<file path="config.mk">
export PLATFORM = asap7
export DESIGN_NAME = gb4ed_sng
export DESIGN_NICKNAME = d
export VERILOG_FILES = /design/src/rtl/gb4ed_sng.sv
export SDC_FILE = /design/constraint.sdc
export NUM_CORES = 1
export LEC_CHECK = 0
export BUFFER_PORTS_ARGS = -buffer_cell BUFx2_ASAP7_75t_R
export CORE_ASPECT_RATIO = 2
export CORE_MARGIN = 1
export CORE_UTILIZATION = 35
export CORNER = TC
export CTS_CLUSTER_SIZE = 8
export DETAILED_ROUTE_END_ITERATION = 7
export PLACE_DENSITY_LB_ADDON = 0.25
export SLEW_MARGIN = 10
export SYNTH_ARGS = -nofsm -noshare
export SYNTH_HDL_FRONTEND = slang
export SYNTH_SLANG_ARGS = --single-unit
</file>
<file path="constraint.sdc">
# times in ps, capacitances in fF
create_clock -name clk -period 750 [get_ports clk]
set_input_delay 112.5 -clock clk [delete_from_list [all_inputs] [get_ports clk]]
set_output_delay 112.5 -clock clk [all_outputs]
set_load 0.5 [all_outputs]
</file>
<file path="src/rtl/gb4ed_sng.sv">
// gb4ed_sng: stochastic number generator bank for the 4-pixel Gaussian-blur
// Roberts-cross edge detector. It latches 20 pixel intensities on a start
// handshake and then emits LEN cycles of 21 unipolar bitstreams.
//
// Ports:
//   clk, rst (sync, active-high)
//   start / ready   frame request handshake (accepted on start && ready)
//   px[20*WIDTH]    pixel i in px[WIDTH*i +: WIDTH], drives x[i+1]
//   valid, last     stream bit qualifier and final-cycle marker
//   x[20:0]         x[20:1] pixel streams, x[0] 0.5-probability select stream
//
// Build option: define GB4ED_SNG_DECORR_EN to drive x[0] from an independent
// select LFSR (seeded with SEED_C) instead of the pixel LFSR's low bit.

module gb4ed_sng #(
    parameter int               WIDTH  = 8,
    parameter int               LEN    = 255,
    parameter logic [WIDTH-1:0] SEED_P = WIDTH'(8'hB4),
    parameter logic [WIDTH-1:0] SEED_C = WIDTH'(8'h5A)
) (
    input  logic                  clk,
    input  logic                  rst,
    input  logic                  start,
    input  logic [20*WIDTH-1:0]   px,
    output logic                  ready,
    output logic                  valid,
    output logic [20:0]           x,
    output logic                  last
);

    if (!(WIDTH == 8 || WIDTH == 10)) begin : g_bad_width
        $error("gb4ed_sng: WIDTH must be 8 or 10");
    end
    if (LEN < 1 || LEN > 65535) begin : g_bad_len
        $error("gb4ed_sng: LEN must be in 1..65535");
    end

    // An all-zero seed would lock the LFSR, so it is bumped to 1.
    localparam logic [WIDTH-1:0] SEED_P_I =
        (SEED_P == '0) ? WIDTH'(1) : SEED_P;
    localparam logic [WIDTH-1:0] TAP_P =
        (WIDTH == 8) ? WIDTH'(8'hB8) : WIDTH'(10'h240);
    localparam logic [15:0] LAST_CNT = 16'(LEN - 1);

    typedef enum logic {
        S_IDLE = 1'b0,
        S_RUN  = 1'b1
    } state_t;

    state_t              state_q, state_d;
    logic [20*WIDTH-1:0] px_q, px_d;
    logic [WIDTH-1:0]    lfsr_p_q, lfsr_p_d;
    logic [15:0]         cnt_q, cnt_d;
    logic                ready_q, ready_d;
    logic                valid_q, valid_d;
    logic                last_q, last_d;
    logic [20:0]         x_q, x_d;
    logic [WIDTH-1:0]    r_p;

`ifdef GB4ED_SNG_DECORR_EN
    localparam logic [WIDTH-1:0] SEED_C_I =
        (SEED_C == '0) ? WIDTH'(1) : SEED_C;
    localparam logic [WIDTH-1:0] TAP_C =
        (WIDTH == 8) ? WIDTH'(8'h8E) : WIDTH'(10'h204);
    localparam logic [WIDTH-1:0] HALF = WIDTH'(1) << (WIDTH - 1);

    logic [WIDTH-1:0]    lfsr_c_q, lfsr_c_d;
    logic [WIDTH-1:0]    r_c;
`endif

    always_comb begin
        state_d  = state_q;
        px_d     = px_q;
        lfsr_p_d = lfsr_p_q;
        cnt_d    = cnt_q;
`ifdef GB4ED_SNG_DECORR_EN
        lfsr_c_d = lfsr_c_q;
`endif
        unique case (state_q)
            S_IDLE: begin
                if (start) begin
                    state_d  = S_RUN;
                    px_d     = px;
                    lfsr_p_d = SEED_P_I;
                    cnt_d    = '0;
`ifdef GB4ED_SNG_DECORR_EN
                    lfsr_c_d = SEED_C_I;
`endif
                end
            end
            S_RUN: begin
                lfsr_p_d = {lfsr_p_q[WIDTH-2:0], ^(lfsr_p_q & TAP_P)};
                cnt_d    = cnt_q + 16'd1;
`ifdef GB4ED_SNG_DECORR_EN
                lfsr_c_d = {lfsr_c_q[WIDTH-2:0], ^(lfsr_c_q & TAP_C)};
`endif
                if (cnt_q == LAST_CNT) begin
                    state_d = S_IDLE;
                end
            end
            default: state_d = S_IDLE;
        endcase

        // Outputs are registered, so they are computed from next state:
        // the cycle after accept shows the seed-driven comparison.
        ready_d = (state_d == S_IDLE);
        valid_d = (state_d == S_RUN);
        last_d  = valid_d && (cnt_d == LAST_CNT);
        r_p     = lfsr_p_d - WIDTH'(1);
        x_d     = '0;
`ifdef GB4ED_SNG_DECORR_EN
        r_c     = lfsr_c_d - WIDTH'(1);
`endif
        if (valid_d) begin
            for (int i = 0; i < 20; i++) begin
                x_d[i+1] = (px_d[WIDTH*i +: WIDTH] > r_p);
            end
`ifdef GB4ED_SNG_DECORR_EN
            x_d[0] = (r_c < HALF);
`else
            x_d[0] = lfsr_p_d[0];
`endif
        end
    end

    always_ff @(posedge clk) begin
        if (rst) begin
            state_q  <= S_IDLE;
            px_q     <= '0;
            lfsr_p_q <= SEED_P_I;
            cnt_q    <= '0;
            ready_q  <= 1'b1;
            valid_q  <= 1'b0;
            last_q   <= 1'b0;
            x_q      <= '0;
`ifdef GB4ED_SNG_DECORR_EN
            lfsr_c_q <= SEED_C_I;
`endif
        end else begin
            state_q  <= state_d;
            px_q     <= px_d;
            lfsr_p_q <= lfsr_p_d;
            cnt_q    <= cnt_d;
            ready_q  <= ready_d;
            valid_q  <= valid_d;
            last_q   <= last_d;
            x_q      <= x_d;
`ifdef GB4ED_SNG_DECORR_EN
            lfsr_c_q <= lfsr_c_d;
`endif
        end
    end

    assign ready = ready_q;
    assign valid = valid_q;
    assign last  = last_q;
    assign x     = x_q;

endmodule
</file>
==> reports/qor.yml, run 1 <==
status:
  status: "finished clean"
layout:
  diodes: 0
  areaGrowthSynthToFinish_pct: 10.6
  nets: 2044
  fillers: 3028
  final_cell_mix: "229 x NOR2x1, 207 x DFFHQNx1, 198 x BUFx2"
  seqCellArea_sq_um: 60.7
  layout_commonest_cell: "NOR2x1"
  drive_above_1_share_pct: 37.5
  multi_input_area_sq_um: 142
setup_path:
  cp-start-kind: "register"
  rrSetupSlack_ps: 141
  cp_data_required_time_ps: 830
  arrival_ps: 689
  path_buf_inv: 0
  path_cells: "XNOR2x2, XNOR2x2, AOI211x1, AO21x1, NAND2x1, MAJx2, OA21x2, AOI221x1"
  critPathSlowestCell: "NAND2x1"
  critPathKind: "register to register"
  path_max_fanout: 26
  cp_top_family: "compound AO/OA/AOI/OAI gates"
  crit_top_cell: "XNOR2x2"
  critPathMaxStageDelay_ps: 126
  critPathCaptureType: "register"
drt:
  drtIter0Drc: 373
  wirelength_mm: 5.50
  drc: 0
  wl_per_cell_um: 2.55
  drtAntennaViolNets: 0
  vias: 16200
  drtPass1Iterations: 4
  viasPerCell: 7.54
timing:
  hold_slack_ps: 58.7
  setup_viol: 0
  slew_headroom_pct: 24.5
  finalHoldViolations: 0
  finClkSkew_ps: 11.6
  max_freq_mhz: 1640
  period_share_pct: 81.2
  slew_viol_final: 0
  setup_tns_ps: 0
  rsz0062_at_grt: "no"
  fin_crit_ps: 609
  tightestPinTransition_ps: 242
power_and_ir_drop:
  pwr-share-seq_pct: 31.7
  comb_power_share_pct: 32.4
  p_per_area_nw_per_um2: 4830
  leakage_nw: 201
  switchingPower_uw: 353
  power.internal_uw: 811
  clockPowerShare_pct: 35.9
  irDropWorstVdd_mv: 2.14
  swShare_pct: 30.3
floorplanning:
  initial_utilization_pct: 35.3
  dieArea_sq_um: 732
  die_x_um: 19.6
  ios: 187
  die-height_um: 37.3
  std_cell_rows: 130
  core-area_sq_um: 618
global_routing:
  grt_pass1_wl_mm: 8.24
  grt_overflow_total: 0
  grt_pass1_vias: 14800
  grt_max_degree: 81
  grt_usage_pct: 8.82
logic_synthesis:
  synthesis.nets: 1945
  syn_area_sq_um: 218
  netlist_instances: 1782
  ys_types: 36
  postSynthAreaPerCell_sq_um: 0.122
  synth_largest_area_cell: "DFFHQNx1"
  synth-warning-count: 1
  synth_top_area_share_pct: 27.8
  yosysSeqAreaShare_pct: 27.8
  ys_seq_elements: 208
  synth_area_leaders: "DFFHQNx1 28%, NOR2x1 9.2%, AO21x1 7.8%, XNOR2x2 6.6%, AND2x2 5.3%"
placement:
  gp_congestion: 0.590
  port-buffer-count: 186
  hpwl_mm: 3.99
clocking:
  hold_buffers: 0
  cts_buffers: 29
  cts_tree: "built"
  clock_latency_ps: 100
  cts_resized: 0
  cts_setup_buffers: 0
  clkSinkCount: 208
  cts_buffer_depth: 3
  htreeDepth: 1
  clk_pin_slew_ps: 11
  clock-root-buffer: "BUFx8"
hold_path:
  hp-class: "primary input to register"
job:
  maxCapViolCount: 0
-- cells by family after synthesis --
group                      after synthesis  synth area share [%]
adders and majority gates               58                  3.49
buffers and inverters                  252                  7.11
AOI/OAI and AO/OA                      488                  24.8
xor gates and xnor gates               128                  9.43
DFF                                    208                  27.8
and+or+nand+nor                        648                  27.3
-- registers in the layout, summed over array words and instances, names as in the netlist --
name,count
ready,1
lfsr_p_q,8
valid,1
last,1
px_q,160
x,21
cnt_q,16
-- synthesized netlist by cell type --
cell / n
AO221x1: 19
AND2x2: 132
AOI221x1: 18
AO32x1: 3
NAND3x1: 2
DFFHQNx1: 208
AOI21x1: 87
OAI22x1: 1
OA22x2: 19
AND3x1: 32
MAJx2: 58
AO211x2: 2
AO22x1: 7
OA211x2: 24
OR2x2: 4
XNOR2x2: 90
OR4x1: 60
INVx1: 111
AND5x1: 1
BUFx6f: 3
BUFx3: 10
BUFx2: 128
AND4x1: 26
OA221x2: 2
XOR2x2: 37
NOR3x1: 19
NOR2x1: 229
AOI211x1: 3
OA21x2: 86
OR5x1: 2
XOR2x1: 1
AO21x1: 195
OR3x1: 60
NAND2x1: 81
AOI22x1: 19
OAI21x1: 3
-- worst paths after layout --
path,depth (start not counted),end,from
setup reg to reg,8,x[4],lfsr_p_q[3]
hold reg to reg,2,px_q[153],px_q[153]
setup / recovery,8,x[4],lfsr_p_q[3]
hold / removal,4,px_q[96],px[96]
-- worst min-delay path, cell delays in order --
cell	delay, ps
BUFx2	15
INVx1	7
OA21x2	25
NOR2x1	10
-- final cells by class --
type | instances | share of cell area [%]
clock inverters | 1 | 0.0605
flip-flops and latches | 208 | 25.2
well taps | 260 | 3.15
inverters | 111 | 2.03
repair buffers | 209 | 6.67
clock buffers | 42 | 4.07
multi-input cells | 1322 | 58.8
-- through the flow --
stage | setup slack, ps | util, % | power (mW) | std cells | area, sq um
after global routing | 119 | 39.0 | 1.20 | 2153 | 241
final | 141 | 39.0 | 1.16 | 2153 | 241
after CTS | 146 | 39.0 | 1.17 | 2153 | 241
after global placement | 149 | 37.4 | 0.748 | 2110 | 231
after detailed placement | 141 | 37.4 | 0.752 | 2110 | 231
after floorplan | 296 | - | 0.703 | 1782 | 218
-- layer usage --
layer / up-vias / global-route usage, % / wire (um)
M1: 6299 / - / -
M2: 8947 / 20.3 / 2200
M3: 838 / 18.1 / 2670
M4: 139 / 2.06 / 451
M5: 0 / 2.18 / 167
M6: 0 / 0 / 0
M7: - / 0 / 0
-- power groups by stage --
stage / combinational [mW] / sequential, mW / clock, mW
2_1_floorplan: 0.328 / 0.375 / 0
3_3_place_gp: 0.372 / 0.377 / 0
3_5_place_dp: 0.375 / 0.377 / 0
4_1_cts: 0.377 / 0.369 / 0.424
5_1_grt: 0.394 / 0.370 / 0.436
6_report: 0.377 / 0.369 / 0.418
(Power assumes the default switching activity.)
==> run 2, diff against run 1 <==
Clock period 750 ps to 550 ps, I/O delays scaled along.
==> run 2 against run 1 <==
Against the previous run:
- worst setup slack lost 92 ps
- die area stayed put
- cell count is 0.79% higher
- utilization grew 0.37 points
- non-clock buffer count up 17
- design area up 0.96%
- clock power is 36% higher
- combinational power rose by 37%
- critical endpoint is now x[16]
- largest power group unchanged
- critical path type unchanged
- global-route usage about the same
- sequential power rose by 36%
==> reports/qor.yml, run 2 (synthesis gave the netlist of run 1 again) <==
status:
  status: "finished clean"
timing:
  fin_crit_ps: 502  # -108 ps
  finalHoldViolations: 0  # unchanged
  rsz0062_at_grt: "no"
  tightestPinTransition_ps: 185  # -56.6 ps
  setup_viol: 0  # unchanged
  setup_tns_ps: 0  # unchanged
  max_freq_mhz: 1990  # +21%
  finClkSkew_ps: 13.0  # +1.39 ps
  period_share_pct: 91.2  # +10 points
  setup_slack_ps: 48.5  # -92.5 ps
  slew_viol_final: 0  # unchanged
  slew_headroom_pct: 42.2  # +18 points
floorplanning:
  ios: 187  # unchanged
  dieArea_sq_um: 732  # unchanged
  core-area_sq_um: 618  # unchanged
  initial_utilization_pct: 35.3  # unchanged
  die_x_um: 19.6  # unchanged
  std_cell_rows: 130  # unchanged
  die-height_um: 37.3  # unchanged
layout:
  diodes: 0  # unchanged
  top_register: "px_q"
  drive_above_1_share_pct: 38.0  # +0.56 points
  final_cell_mix: "229 x NOR2x1, 207 x DFFHQNx1, 198 x BUFx2"
  nets: 2061  # +0.83%
  largest_reg_flops: 160  # unchanged
  layout_commonest_cell: "NOR2x1"
  areaGrowthSynthToFinish_pct: 11.6
  utilization_pct: 39.4  # +0.37 points
  fillers: 3134  # +3.5%
placement:
  port-buffer-count: 186  # unchanged
  hpwl_mm: 3.96  # -0.77%
  gp_congestion: 0.574  # -2.8%
  place_ws_ps: 71.0  # -69.7 ps
clocking:
  cts_resized: 0  # unchanged
  clock_latency_ps: 101  # about the same
  clk_pin_slew_ps: 11  # about the same
  cts_buffers: 29  # unchanged
  clock-root-buffer: "BUFx8"
  htreeDepth: 1  # unchanged
  cts_setup_buffers: 0  # unchanged
  clkSinkCount: 208  # unchanged
  cts_tree: "built"
  hold_buffers: 0  # unchanged
  cts_buffer_depth: 3  # unchanged
hold_path:
  hold_end: "px_q[104]"
  hold_start: "px[104]"
  min_path_cells: 4  # unchanged
  hp-class: "primary input to register"
drt:
  viasPerCell: 7.40  # -1.8%
  drtPass1Iterations: 4  # unchanged
  vias: 16100  # -1.0%
  drtIter0Drc: 313  # -16%
  wirelength_mm: 5.46  # -0.64%
  drc: 0  # unchanged
  wl_per_cell_um: 2.52  # -1.4%
  drtAntennaViolNets: 0  # unchanged
setup_path:
  arrival_ps: 578  # -111 ps
  r2r-start: "valid"
  path_buf_inv: 2  # +2
  ff2ff_path_depth: 10  # +2
  cp_data_required_time_ps: 627  # -204 ps
  crit_top_cell: "OR4x1"
  path_max_fanout: 63  # +140%
  path_cells: "BUFx6f, NAND2x1, BUFx24, NOR2x1, AO21x1, OR4x1, OA21x2, OA22x2, OR4x1, AOI221x1"
  critPathMaxStageDelay_ps: 61  # -65 ps
  cp-start-kind: "register"
  critPathCaptureType: "register"
  critPathKind: "register to register"
  critPathSlowestCell: "DFFHQNx2"
  rrSetupSlack_ps: 48  # -92 ps
  r2r_end: "x[16]"
  cp_top_family: "simple AND/OR/NAND/NOR gates"
power_and_ir_drop:
  finalPower_mw: 1.59  # +36%
  irDropWorstVdd_mv: 3.30  # +55%
  leakage_nw: 205  # +1.9%
  p_per_area_nw_per_um2: 6520  # +35%
job:
  maxCapViolCount: 0  # unchanged
global_routing:
  grt_overflow_total: 0  # unchanged
  grt_pass1_vias: 14900  # +0.61%
  grt_usage_pct: 8.84  # +0.018 points
  grt_max_degree: 64  # -21%
  grt_pass1_wl_mm: 8.24  # about the same
## run 2: worst max-delay path by stage
stage / startpoint / slack [ps] / endpoint / cells past startpoint
after global placement: valid / 74 / x[16] / 10
after detailed placement: start / 71 / x[8] / 9
after global routing: valid / 30 / x[6] / 9
after floorplan: start / 126 / x[13] / 12
final: valid / 48 / x[16] / 10
after CTS: valid / 53 / x[3] / 9
## run 2: final cells by class
class,instances,area (sq um),area share (%)
sequential,208,60.7,24.9
clock inverter,1,0.146,0.0600
timing repair buffer,226,18.4,7.55
clock buffer,42,9.81,4.04
tap,260,7.58,3.12
multi-input combinational,1322,142,58.3
inverter,111,4.88,2.01
## run 2: worst reg2reg max path: cells and delay by family (launching register included)
kind / cells / stage delay, ps
AO/OA/AOI/OAI: 4 / 99
flip-flops: 1 / 61
buffers and inverters: 2 / 97
AND/OR/NAND/NOR: 4 / 223
## run 2: power breakdown
| group | switching [mW] | internal [mW] |
|---|---|---|
| sequential | 0.0130 | 0.489 |
| clock | 0.203 | 0.364 |
| combinational | 0.261 | 0.255 |
## run 2: per-layer routing
| metal | global-route usage [%] | wire length, um | share of wire, % |
|---|---|---|---|
| M2 | 20.2 | 2150 | 39 |
| M3 | 18.5 | 2720 | 50 |
| M4 | 2.12 | 443 | 8.1 |
| M5 | 1.98 | 148 | 2.7 |
| M6 | 0 | 0 | 0 |
| M7 | 0 | 0 | 0 |
## run 2: metrics by stage
step                std cells  instance area, sq um  hold WS (ps)
floorplan                1782                   218          67.7
global placement         2127                   233          70.8
detailed placement       2127                   233          71.2
CTS                      2170                   243          22.8
global route             2170                   243          23.5
finish                   2170                   243          29.2
